File: src/rtl/spi_flash_pkg.sv
// Shared constants and FSM encoding for the single-byte SPI flash initiator.
package spi_flash_pkg;

  localparam logic [7:0] CMD_READ  = 8'h03;
  localparam logic [7:0] CMD_WRITE = 8'h02;

  localparam int unsigned DefClkDiv = 2;
  localparam int unsigned DefAddrW  = 8;

  typedef enum logic [2:0] {
    StIdle,
    StSetup,
    StShift,
    StHold,
    StDone
  } state_e;

endpackage

File: src/rtl/spi_sck_gen.sv
// Half-period counter: one-cycle rise/fall strobes and the registered SPI clock (mode 0).
module spi_sck_gen
  import spi_flash_pkg::*;
#(
  parameter int unsigned CLK_DIV = DefClkDiv
) (
  input  logic clk_i,
  input  logic rst_ni,
  input  logic en_i,
  input  logic active_i,
  output logic tick_o,
  output logic rise_en_o,
  output logic fall_en_o,
  output logic sck_o
);

  localparam int unsigned CntW = $clog2(CLK_DIV + 1);
  localparam logic [CntW-1:0] CntMax = CntW'(CLK_DIV - 1);

  logic [CntW-1:0] cnt_q, cnt_d;
  logic            sck_q, sck_d;

  // tick marks the end of every half period; SCK only moves while active (SHIFT).
  always_comb begin
    tick_o    = en_i && (cnt_q == CntMax);
    rise_en_o = tick_o && active_i && !sck_q;
    fall_en_o = tick_o && active_i && sck_q;
    cnt_d     = '0;
    sck_d     = 1'b0;
    if (en_i) begin
      cnt_d = tick_o ? '0 : cnt_q + CntW'(1);
      sck_d = rise_en_o ? 1'b1 : (fall_en_o ? 1'b0 : sck_q);
    end
  end

  always_ff @(posedge clk_i or negedge rst_ni) begin
    if (!rst_ni) begin
      cnt_q <= '0;
      sck_q <= 1'b0;
    end else begin
      cnt_q <= cnt_d;
      sck_q <= sck_d;
    end
  end

  assign sck_o = sck_q;

endmodule

File: src/rtl/spi_flash_master.sv
// SPI mode-0 initiator running one READ/WRITE frame {cmd, addr, data} per start request.
module spi_flash_master
  import spi_flash_pkg::*;
#(
  parameter int unsigned CLK_DIV = DefClkDiv,
  parameter int unsigned ADDR_W  = DefAddrW
) (
  input  logic              clk,
  input  logic              RESET,
  input  logic              start,
  input  logic              wr,
  input  logic [ADDR_W-1:0] addr,
  input  logic [7:0]        wdata,
  output logic [7:0]        rdata,
  output logic              busy,
  output logic              done,
  output logic              SCK,
  output logic              S,
  output logic              MOSI,
  input  logic              MISO,
  output logic              W_ENABLE
);

  localparam int unsigned N     = 16 + ADDR_W;
  localparam int unsigned BitW  = $clog2(N);
  localparam int unsigned HoldW = $clog2(CLK_DIV + 1);
  localparam logic [BitW-1:0]  LastBit = BitW'(N - 1);
  localparam logic [HoldW-1:0] HoldMax = HoldW'(CLK_DIV - 1);

  state_e            state_q, state_d;
  logic [N-1:0]      tx_q, tx_d;
  logic [7:0]        rx_q, rx_d;
  logic [7:0]        rdata_q, rdata_d;
  logic [BitW-1:0]   bit_q, bit_d;
  logic [HoldW-1:0]  hold_q, hold_d;
  logic              wr_q, wr_d;
  logic              s_q, s_d;
  logic              busy_q, busy_d;
  logic              done_q, done_d;
  logic              mosi_q, mosi_d;
  logic              wen_q, wen_d;
  logic              sck_en, tick, rise_en, fall_en;

  assign sck_en = (state_q == StSetup) || (state_q == StShift);

  spi_sck_gen #(
    .CLK_DIV(CLK_DIV)
  ) u_sck_gen (
    .clk_i    (clk),
    .rst_ni   (RESET),
    .en_i     (sck_en),
    .active_i (state_q == StShift),
    .tick_o   (tick),
    .rise_en_o(rise_en),
    .fall_en_o(fall_en),
    .sck_o    (SCK)
  );

  always_comb begin
    state_d = state_q;
    tx_d    = tx_q;
    rx_d    = rx_q;
    rdata_d = rdata_q;
    bit_d   = bit_q;
    hold_d  = hold_q;
    wr_d    = wr_q;
    s_d     = s_q;
    busy_d  = busy_q;
    done_d  = 1'b0;
    mosi_d  = mosi_q;
    wen_d   = wen_q;
    unique case (state_q)
      StIdle: begin
        if (start) begin
          tx_d    = {(wr ? CMD_WRITE : CMD_READ), addr, (wr ? wdata : 8'h00)};
          wr_d    = wr;
          s_d     = 1'b0;
          busy_d  = 1'b1;
          wen_d   = wr;
          mosi_d  = tx_d[N-1];
          bit_d   = '0;
          state_d = StSetup;
        end
      end
      StSetup: begin
        if (tick) state_d = StShift;
      end
      StShift: begin
        if (rise_en) rx_d = {rx_q[6:0], MISO};
        if (fall_en) begin
          if (bit_q == LastBit) begin
            mosi_d  = 1'b0;
            hold_d  = '0;
            state_d = StHold;
          end else begin
            tx_d   = tx_q << 1;
            mosi_d = tx_q[N-2];
            bit_d  = bit_q + BitW'(1);
          end
        end
      end
      StHold: begin
        if (hold_q == HoldMax) begin
          s_d     = 1'b1;
          wen_d   = 1'b0;
          busy_d  = 1'b0;
          done_d  = 1'b1;
          // Earlier MISO bits have already fallen off the 8-bit receive register.
          if (!wr_q) rdata_d = rx_q;
          state_d = StDone;
        end else begin
          hold_d = hold_q + HoldW'(1);
        end
      end
      StDone: state_d = StIdle;
      default: state_d = StIdle;
    endcase
  end

  always_ff @(posedge clk or negedge RESET) begin
    if (!RESET) begin
      state_q <= StIdle;
      tx_q    <= '0;
      rx_q    <= '0;
      rdata_q <= '0;
      bit_q   <= '0;
      hold_q  <= '0;
      wr_q    <= 1'b0;
      s_q     <= 1'b1;
      busy_q  <= 1'b0;
      done_q  <= 1'b0;
      mosi_q  <= 1'b0;
      wen_q   <= 1'b0;
    end else begin
      state_q <= state_d;
      tx_q    <= tx_d;
      rx_q    <= rx_d;
      rdata_q <= rdata_d;
      bit_q   <= bit_d;
      hold_q  <= hold_d;
      wr_q    <= wr_d;
      s_q     <= s_d;
      busy_q  <= busy_d;
      done_q  <= done_d;
      mosi_q  <= mosi_d;
      wen_q   <= wen_d;
    end
  end

  assign rdata    = rdata_q;
  assign busy     = busy_q;
  assign done     = done_q;
  assign S        = s_q;
  assign MOSI     = mosi_q;
  assign W_ENABLE = wen_q;

endmodule

File: config.mk
export PLATFORM = asap7
export DESIGN_NAME = spi_flash_master
export DESIGN_NICKNAME = d
export VERILOG_FILES = /design/src/rtl/spi_flash_pkg.sv /design/src/rtl/spi_sck_gen.sv /design/src/rtl/spi_flash_master.sv
export SDC_FILE = /design/constraint.sdc
export NUM_CORES = 1
export LEC_CHECK = 0
export BUFFER_PORTS_ARGS = -buffer_cell BUFx4_ASAP7_75t_R
export CORE_MARGIN = 1
export CORE_UTILIZATION = 60
export CORNER = BC
export CTS_BUF_LIST = BUFx4_ASAP7_75t_R
export CTS_CLUSTER_DIAMETER = 25
export DETAILED_ROUTE_END_ITERATION = 6
export HOLD_SLACK_MARGIN = 15.0
export PLACE_DENSITY = 0.9
export SYNTH_ARGS = -nofsm -noshare
export SYNTH_HDL_FRONTEND = slang
export SYNTH_SLANG_ARGS = --single-unit
File: constraint.sdc
# times in ps, capacitances in fF
create_clock -name clk -period 240 [get_ports clk]
set_input_delay 48 -clock clk [delete_from_list [all_inputs] [get_ports clk]]
set_output_delay 48 -clock clk [all_outputs]
set_load 0.5 [all_outputs]
==> results of run 1 <==
## synth_stat cells (3+ instances only)
master	instances	area share (%)
AOI21x1	26	7.1
OR3x1	12	2.4
OAI21x1	9	2.4
BUFx6f	9	3.1
INVx1	33	3.4
OA211x2	10	2.7
NAND2x1	17	3.5
OAI22x1	6	2.0
DFFASRHQNx1	58	51
BUFx2	6	1.0
INVx2	3	0.41
AND3x1	20	4.1
AND4x1	4	0.95
OA21x2	11	2.6
NOR2x1	5	1.0
AO21x1	11	2.2
AND2x2	14	2.9
BUFx3	3	0.61
## final timing paths
kind	from	slack, ps	endpoint
hold / removal	RESET	21	rdata[3]$_DFFE_PN0P_
setup / recovery	bit_q[1]$_DFFE_PN0P_	27	tx_q[12]$_DFFE_PN0P_
hold reg to reg	tx_q[19]$_DFFE_PN0P_	38	tx_q[20]$_DFFE_PN0P_
max in group asynchronous	RESET	173	S$_DFFE_PN1P_
min in group clk	MISO	21	rx_q[0]$_DFFE_PN0P_
setup reg to reg	bit_q[1]$_DFFE_PN0P_	27	tx_q[12]$_DFFE_PN0P_
## registers in the layout (all words and copies together), names as in the netlist, 2 cells and up
name and flops:
tx_q 23, rdata 8, rx_q 8, bit_q 5, state_q 3, hold_q 2
u_sck_gen.cnt_q 2
## power breakdown
part | internal (µW) | leakage (µW) | total [µW] | switching, µW
clock | 100 | 0.000962 | 238 | 138
combinational | 11.5 | 0.0211 | 31.7 | 20.2
sequential | 240 | 0.00640 | 243 | 2.70
## cells by family (layout without fill, tap and decap cells)
kind of cell	Yosys count	in the layout	synth area share, %
AO/OA/AOI/OAI	79	79	21.52
XOR/XNOR	1	1	0.3734
buffers and inverters	54	95	8.452
flip-flops	58	58	51.19
other	1	58	0.1018
AND/OR/NAND/NOR	82	82	18.36
## cell type report
type	count	area (µm²)
clock inverters	7	0.4520
flip-flops and latches	58	21.99
fillers	352	19.52
repair buffers	43	4.374
well taps	62	1.808
inverters	36	1.618
tie cells	58	2.537
clock buffers	9	0.9185
multi-input cells	162	17.29
## layer usage
layer  wire (µm)  global-route usage, %  share of wire (%)  vias to the layer above
M4            71                  2.719                 10                       24
M5            23                  3.365                3.3                        0
M3           350                  16.90                 50                      167
M2           259                  19.12                 37                     1553
M7             0                      0                  0                        -
M6             0                      0                  0                        0
M1             -                      -                  -                     1061
## through the flow
stage	total power [µW]	instances	util, %	setup slack (ps)	hold WS [ps]
final	512.8	435	72.31	27.14	20.56
after floorplan	260.3	332	-	47.96	22.21
after global routing	527.7	435	72.31	22.07	19.34
after CTS	513.5	435	72.31	28.54	20.38
after detailed placement	280.3	419	70.37	30.13	38.21
after global placement	279.9	419	70.37	33.41	38.24
==> results.md, run 1 <==
- Die span in y: 10.46 µm
- Via count: 2805
- Routed wire length: 704 µm
- Final Critical Period: 212.9 ps
- Total of max-cap violations: 0
- Final hold viol count: 0
- Crit path launch type: flop
- Crit-path max cell delay: 62 ps
- Arrival time worst endpoint: 244 ps
- Most frequent cells in the layout: 58 x DFFASRHQNx1, 58 x TIEHIx1, 43 x BUFx4
- Dpl hpwl: 515.6 µm
- Vias per cell: 6.448
- Cells after synthesis: 275
- Clock skew: 3.259 ps
- Pin count of the biggest net entering global routing: 59
- Synth warn: 1
- Critical path capture point type: flop
- CTS tree: built
- Buf+Inv Stages, Crit Path: 1
- Worst-case clock buffer depth: 2
- Register bit total from synthesis: 58
- Clock sink total: 58
- Post-CTS Hold Buffers: 0
- Clock root cell: BUFx4
- Critical-path top delay cell: DFFASRHQNx1
- RePlAce Congestion: 0.5503
- Design area: 50.99 µm²
- Worst-Skew Late Latency: 45 ps
- Mapped cell area: 42.95 µm²
- Worst path depth: 6
- Cell Chain, Critical Path: NOR3x2 -> AND3x4 -> AOI211x1 -> BUFx3 -> OA211x2 -> AOI21x1
- Final worst path period share: 88.69%
- Post-CTS sizing: 0
- Die ar.: 109.4 µm²
- TritonCTS buffer count: 9
- Library cells used by synthesis: 34
- Grt ovf: 0
- Top FF cell, synth: DFFASRHQNx1
- Cell family with most CP delay: flip-flops
- Final Slew Violations: 0
- Status: finished clean
- Post-synthesis sequential area ratio: 51.19%
- Share of layout cells above drive strength 1: 28.15%
- Core footprint: 70.51 µm²
- Max Fclk: 4698 MHz
- Setup violators final: 0
- WL/cell: 1.618 µm
- Number of nets in the layout: 389
- RSZ-0062 raised after global routing: false
- # DRC: 0
- Layout area overhead: 18.70%
- Critical Path RT: 272 ps
- Critical path class: flop to flop
- Ant diodes: 0
- Horiz. Die Dim: 10.46 µm
- Total track usage: 8.562%
- Clock-pin slew on the worst setup and hold paths: 15 ps
- Vias in the first global route: 2678
- DRT iter0 DRCs: 80
- Area after DPL: 49.62 µm²
- Post-CTS setup buffer count: 0
- Reg2reg path depth: 6
- PwrDens: 10060 nW/µm²
- Least-Margin Pin Slew: 101.1 ps
- Syn Area/Cell: 0.1562 µm²
- Antenna viol nets, final: 0
- Max VDD drop: 2618 µV
- Starting Density: 60.92%
- P_leak: 0.02845 µW
- CP max FO: 22
- Total Neg Setup Slack: 0 ps
- Max_slew headroom: 68.41%
- Cell Rows: 31
- First-pass GRT wire length: 1.213 mm
- Port Buf Inserts: 34
- IO Count: 35
- Asr flop ratio synth: 100.0%
- Drt first pass iters: 2
- CTS H-tree lvls: 3
- Type of the worst min-delay path: input pin to async pin
(Power assumes the default switching activity.)
==> inputs of run 2 (changes only) <==
--- a/config.mk
+++ b/config.mk
@@ -6,8 +6,10 @@
 export NUM_CORES = 1
 export LEC_CHECK = 0
 export BUFFER_PORTS_ARGS = -buffer_cell BUFx4_ASAP7_75t_R
+export CELL_PAD_IN_SITES_DETAIL_PLACEMENT = 0
+export CELL_PAD_IN_SITES_GLOBAL_PLACEMENT = 2
 export CORE_MARGIN = 1
-export CORE_UTILIZATION = 60
+export CORE_UTILIZATION = 42
 export CORNER = BC
 export CTS_BUF_LIST = BUFx4_ASAP7_75t_R
 export CTS_CLUSTER_DIAMETER = 25
==> run 2 against run 1 <==
Effect of this change:
- combinational power rose by 3%
- non-clock buffer count increased by 2
- first-iteration DRC count increased by 63%
- clock skew fell by 0.43 ps
- largest cell class unchanged
==> results.md, run 2 (synthesized netlist as in run 1, its figures left out) <==
- Status: finished clean
- Final Critical Period: 211.2 ps (-1.644 ps)
- Port Buf Inserts: 34 (unchanged)
- Critical-path top delay cell: DFFASRHQNx1
- Clock-pin slew on the worst setup and hold paths: 15 ps (about the same)
- First-pass GRT wire length: 1.250 mm (+3.1%)
- Critical path capture point type: flop
- Max_slew headroom: 76.18% (+7.8 points)
- Clock power frac: 47.1% (+0.6 points)
- Cell Rows: 37 (+19%)
- Antenna viol nets, final: 0 (unchanged)
- WL/cell: 1.617 µm (about the same)
- Arrival time worst endpoint: 243 ps (-2 ps)
- Total track usage: 6.529% (-2.0 points)
- Crit path launch type: flop
- Drt first pass iters: 3 (+1)
- Internal Power: 367.3 µW (+4.4%)
- Vias in the first global route: 2702 (+0.90%)
- Combinational power share: 6.3% (about the same)
- Critical Path RT: 271 ps (about the same)
- Cell family with most CP delay: flip-flops
- Placed Cells: 432 (+3.1%)
- Cell Chain, Critical Path: NOR3x2 -> AND3x4 -> AOI211x1 -> BUFx3 -> OA211x2 -> AOI21x1
- Layout Cells excl Fill: 449 (+3.2%)
- IO Count: 35 (unchanged)
- Buf+Inv Stages, Crit Path: 1 (unchanged)
- CP startpoint: bit_q[1]$_DFFE_PN0P_
- Clock root cell: BUFx4
- Horiz. Die Dim: 12.11 µm (+16%)
- Critical path class: flop to flop
- P_leak: 0.02860 µW (+0.52%)
- Share of layout cells above drive strength 1: 28.53% (+0.38 points)
- Final core occ: 51.37% (-21 points)
- RR Startpoint: bit_q[1]$_DFFE_PN0P_
- Switching pwr: 152.8 µW (-5.1%)
- Ant diodes: 0 (unchanged)
- Routed wire length: 726 µm (+3.1%)
- Type of the worst min-delay path: input pin to flop
- Die span in y: 12.11 µm (+16%)
- Layout area overhead: 19.99%
- Via count: 2767 (-1.4%)
- Crit-path max cell delay: 61 ps (about the same)
- Max Fclk: 4735 MHz (+0.78%)
- Final worst path period share: 88.01% (-0.69 points)
- # DRC: 0 (unchanged)
- Sw Ratio: 29.38% (-2.0 points)
- DRT M2 WL: 313 µm (+21%)
- Total Neg Setup Slack: 0 ps (unchanged)
- Worst-Skew Late Latency: 45 ps (about the same)
- Final hold viol count: 0 (unchanged)
- Least-Margin Pin Slew: 76.23 ps (-24.85 ps)
- M3 WL: 336 µm (-4.0%)
- Dpl hpwl: 514.2 µm (-0.27%)
- Total of max-cap violations: 0 (unchanged)
- Clock sink total: 58 (unchanged)
- Final Slew Violations: 0 (unchanged)
- Max VDD drop: 3207 µV (+23%)
- Max reg flops: 23 (unchanged)
- TritonCTS buffer count: 9 (unchanged)
- CP max FO: 22 (unchanged)
- DRT iter0 DRCs: 130 (+63%)
- Top reg by flops: tx_q
- Vias per cell: 6.163 (-4.4%)
- Post-CTS sizing: 0 (unchanged)
- Die ar.: 146.7 µm² (+34%)
- Setup violators final: 0 (unchanged)
- Number of nets in the layout: 391 (+0.51%)
- Most frequent cells in the layout: 58 x DFFASRHQNx1, 58 x TIEHIx1, 45 x BUFx4
- RSZ-0062 raised after global routing: false
- RePlAce Congestion: 0.5249 (-4.6%)
- M4 WL: 55 µm (-23%)
- CTS tree: built
- Worst-case clock buffer depth: 2 (unchanged)
- Grt ovf: 0 (unchanged)
- Pin count of the biggest net entering global routing: 39 (-34%)
- Starting Density: 42.81% (-18 points)
- Clock skew: 2.829 ps (-0.4292 ps)
- PwrDens: 10090 nW/µm² (+0.35%)
- Filler cells: 558 (+59%)
- CTS H-tree lvls: 3 (unchanged)
- Post-CTS setup buffer count: 0 (unchanged)
- Hold Startpoint: MISO
- Share of power burned in registers: 46.7% (-0.6 points)
- Core footprint: 100.3 µm² (+42%)
run 2: changes by cell type in the layout (fill, tap and decap cells not counted), sizes merged:
cell,delta
INV,-2
BUF,+4
run 2: metrics by stage:
stage | setup WS [ps] | cell area (µm²) | total power [µW] | hold WS, ps
3_3_place_gp | 33.11 | 50.05 | 280.8 | 38.40
6_report | 28.79 | 51.54 | 520.2 | 20.84
4_1_cts | 27.73 | 51.47 | 525.1 | 15.35
3_5_place_dp | 30.60 | 50.05 | 281.1 | 38.40
5_1_grt | 21.10 | 51.54 | 539.7 | 19.06
2_1_floorplan | 47.96 | 45.45 | 260.3 | 22.21
run 2: cell type report:
type,count,area [µm²],share of cell area (%)
Inverter,36,1.618,3.140
Timing Repair Buffer,45,4.534,8.798
Sequential cell,58,21.99,42.66
Multi-Input combinational cell,162,17.29,33.55
Clock inverter,5,0.2916,0.5658
Tap cell,74,2.158,4.187
Tie cell,58,2.537,4.922
Clock buffer,11,1.123,2.178
run 2: worst paths after layout:
kind | endpoint | slack [ps] | cells after the start
setup / recovery | tx_q[15]$_DFFE_PN0P_ | 29 | 6
hold / removal | rx_q[0]$_DFFE_PN0P_ | 21 | 2
setup reg to reg | tx_q[15]$_DFFE_PN0P_ | 29 | 6
hold reg to reg | W_ENABLE$_DFFE_PN0P_ | 38 | 1
max in group asynchronous | rdata[7]$_DFFE_PN0P_ | 153 | 3
min in group asynchronous | tx_q[13]$_DFFE_PN0P_ | 26 | 2
run 2: metal layers:
layer | share of wire (%) | up-vias | global-route usage, %
M1 | - | 1065 | -
M2 | 43 | 1565 | 15.47
M3 | 46 | 112 | 12.07
M4 | 7.6 | 25 | 2.405
M5 | 2.8 | 0 | 2.348
M6 | 0 | 0 | 0
M7 | 0 | - | 0
run 2: power by group through the flow:
stage                     logic, µW  registers, µW  clock network [µW]
after floorplan                11.8            248                   0
after global placement         32.0            249                   0
after detailed placement       32.3            249                   0
after CTS                      32.3            243                 250
after global routing           35.0            243                 262
final                          32.7            243                 245
run 2: worst register-to-register path, delay by kind of cell, from the launching register on:
family,cells,stage delay (ps)
AOI/OAI and AO/OA,3,62
buffers and inverters,1,31
DFF,1,61
and+or+nand+nor,2,44
run 2: timing repair:
item | in CTS | in global routing
hold endpoints to repair | 0 | 2
hold buffers | 0 | 1
endpoints found under the setup margin | 0 | 0
==> inputs of run 3 (changes only) <==
--- a/config.mk
+++ b/config.mk
@@ -16,6 +16,7 @@
 export DETAILED_ROUTE_END_ITERATION = 6
 export HOLD_SLACK_MARGIN = 15.0
 export PLACE_DENSITY = 0.9
+export REMOVE_ABC_BUFFERS = 1
 export SYNTH_ARGS = -nofsm -noshare
 export SYNTH_HDL_FRONTEND = slang
 export SYNTH_SLANG_ARGS = --single-unit
==> run 3 against run 2 <==
Effect of this change:
- first-iteration DRC count is 43% lower
- critical path depth stayed put
- via count is 1.3% lower
- sequential share of layout area is 0.17 points higher
- sequential cell count stayed put
==> results.md, run 3 (synthesized netlist as in run 1, its figures left out) <==
- Status: finished clean
- Cell Rows: 37 (unchanged)
- DRT iter0 DRCs: 74 (-43%)
- Final Worst Setup Slack: 25.49 ps (-3.296 ps)
- Top reg by flops: tx_q
- M3 WL: 341 µm (+1.5%)
- Multi-input logic area: 17.29 µm² (unchanged)
- Dpl hpwl: 497.5 µm (-3.2%)
- Ant diodes: 0 (unchanged)
- Die ar.: 146.7 µm² (unchanged)
- Design area: 51.34 µm² (-0.40%)
- Clock sink total: 58 (unchanged)
- Grt ovf: 0 (unchanged)
- Routed wire length: 692 µm (-4.7%)
- Placed Cells: 431 (-0.23%)
- Place WS: 28.32 ps (-2.274 ps)
- Arrival time worst endpoint: 246 ps (+3 ps)
- TritonCTS buffer count: 9 (unchanged)
- Area after DPL: 49.97 µm² (-0.17%)
- Port Buf Inserts: 34 (unchanged)
- IO Count: 35 (unchanged)
- Horiz. Die Dim: 12.11 µm (unchanged)
- Drt first pass iters: 3 (unchanged)
- # DRC: 0 (unchanged)
- Total Neg Setup Slack: 0 ps (unchanged)
- Share of layout cells above drive strength 1: 27.96% (-0.58 points)
- Clock skew: 2.145 ps (-0.6848 ps)
- Post-CTS setup buffer count: 0 (unchanged)
- Final hold viol count: 0 (unchanged)
- CTS H-tree lvls: 3 (unchanged)
- Critical path capture point type: flop
- Number of nets in the layout: 389 (-0.51%)
- RePlAce Congestion: 0.5358 (+2.1%)
- Total of max-cap violations: 0 (unchanged)
- Final Critical Period: 214.5 ps (+3.296 ps)
- Core footprint: 100.3 µm² (unchanged)
- CTS tree: built
- RSZ-0062 raised after global routing: false
- Vias per cell: 6.123 (-0.64%)
- Filler cells: 559 (+0.18%)
- Pin count of the biggest net entering global routing: 59 (+51%)
- Setup violators final: 0 (unchanged)
- Via count: 2731 (-1.3%)
- Clock-pin slew on the worst setup and hold paths: 15 ps (about the same)
- Final worst path period share: 89.38% (+1.4 points)
- Worst-case clock buffer depth: 2 (unchanged)
- Clock root cell: BUFx4
- P_leak: 0.02848 µW (-0.44%)
- Final Slew Violations: 0 (unchanged)
- Post-CTS sizing: 0 (unchanged)
- Critical Path RT: 271 ps (about the same)
- Post-CTS Hold Buffers: 0 (unchanged)
- CP startpoint: bit_q[1]$_DFFE_PN0P_
- Worst-Skew Late Latency: 45 ps (about the same)
- DRT M2 WL: 277 µm (-12%)
- Total track usage: 6.358% (-0.17 points)
- Storage element area: 21.99 µm² (unchanged)
- Most frequent cells in the layout: 58 x DFFASRHQNx1, 58 x TIEHIx1, 45 x BUFx4
- Layout area overhead: 19.52%
- Max Fclk: 4662 MHz (-1.5%)
- M4 WL: 51 µm (-7.3%)
- Antenna viol nets, final: 0 (unchanged)
- Worst hold slack: 11.77 ps (-9.070 ps)
- Least-Margin Pin Slew: 149.7 ps (+73.49 ps)
- WL/cell: 1.552 µm (-4.0%)
- First-pass GRT wire length: 1.215 mm (-2.8%)
- Vias in the first global route: 2623 (-2.9%)
- Layout Cells excl Fill: 446 (-0.67%)
- PwrDens: 10120 nW/µm² (+0.30%)
- Starting Density: 42.81% (unchanged)
- Die span in y: 12.11 µm (unchanged)
- RR Startpoint: bit_q[1]$_DFFE_PN0P_
- CP max FO: 22 (unchanged)
- Type of the worst min-delay path: input pin to async pin
- Max VDD drop: 3432 µV (+7.0%)
- Max_slew headroom: 53.21% (-23 points)
- Max reg flops: 23 (unchanged)
- Critical path class: flop to flop
- Crit path launch type: flop
-- run 3: cell types whose count changed in the layout (fill, tap and decap cells not counted) --
cell / change
BUFx2: -1
BUFx3: -1
INVx2: -2
INVx3: +1
-- run 3: where the power goes --
part / leakage, µW / switching [µW] / total, µW / internal (µW)
registers: 0.00640 / 2.65 / 243 / 240
logic: 0.0211 / 19.9 / 31.4 / 11.5
clock network: 0.000984 / 131 / 245 / 115
total: 0.0285 / 153 / 520 / 366
-- run 3: per-layer routing --
metal	global-route usage, %	vias to the layer above	part of all wire, %
M7	0	-	0
M6	0	0	0
M5	2.376	0	3.2
M4	2.243	23	7.4
M3	12.53	105	49
M2	14.14	1542	40
M1	-	1061	-
-- run 3: stage by stage --
| stage | util (%) | power [µW] |
|---|---|---|
| CTS | 51.16 | 522.6 |
| floorplan | - | 259.1 |
| detailed placement | 49.80 | 280.3 |
| global route | 51.16 | 537.7 |
| finish | 51.16 | 519.7 |
| global placement | 49.80 | 279.9 |
-- run 3: area by class of cell --
type	instances	area share, %
inverter	36	3.153
sequential	58	42.83
clock buffer	11	2.187
timing repair buffer	43	8.520
tie	58	4.942
clock inverter	4	0.4828
multi-input combinational	162	33.68
tap	74	4.203
-- run 3: final timing paths --
path	slack, ps	cells past startpoint	to
worst min register to register	38	1	busy$_DFFE_PN0P_
worst max register to register	25	6	tx_q[14]$_DFFE_PN0P_
min in group clk	20	2	rx_q[0]$_DFFE_PN0P_
max in group asynchronous	179	1	S$_DFFE_PN1P_
worst min-delay path	12	1	rdata[0]$_DFFE_PN0P_
worst max-delay path	25	6	tx_q[14]$_DFFE_PN0P_
-- run 3: critical path, cell delays in order, from the launching register on --
cell and delay (ps):
DFFASRHQNx1 62, NOR3x2 19, AND3x4 24, AOI211x1 13
BUFx3 31, OA211x2 37, AOI21x1 10
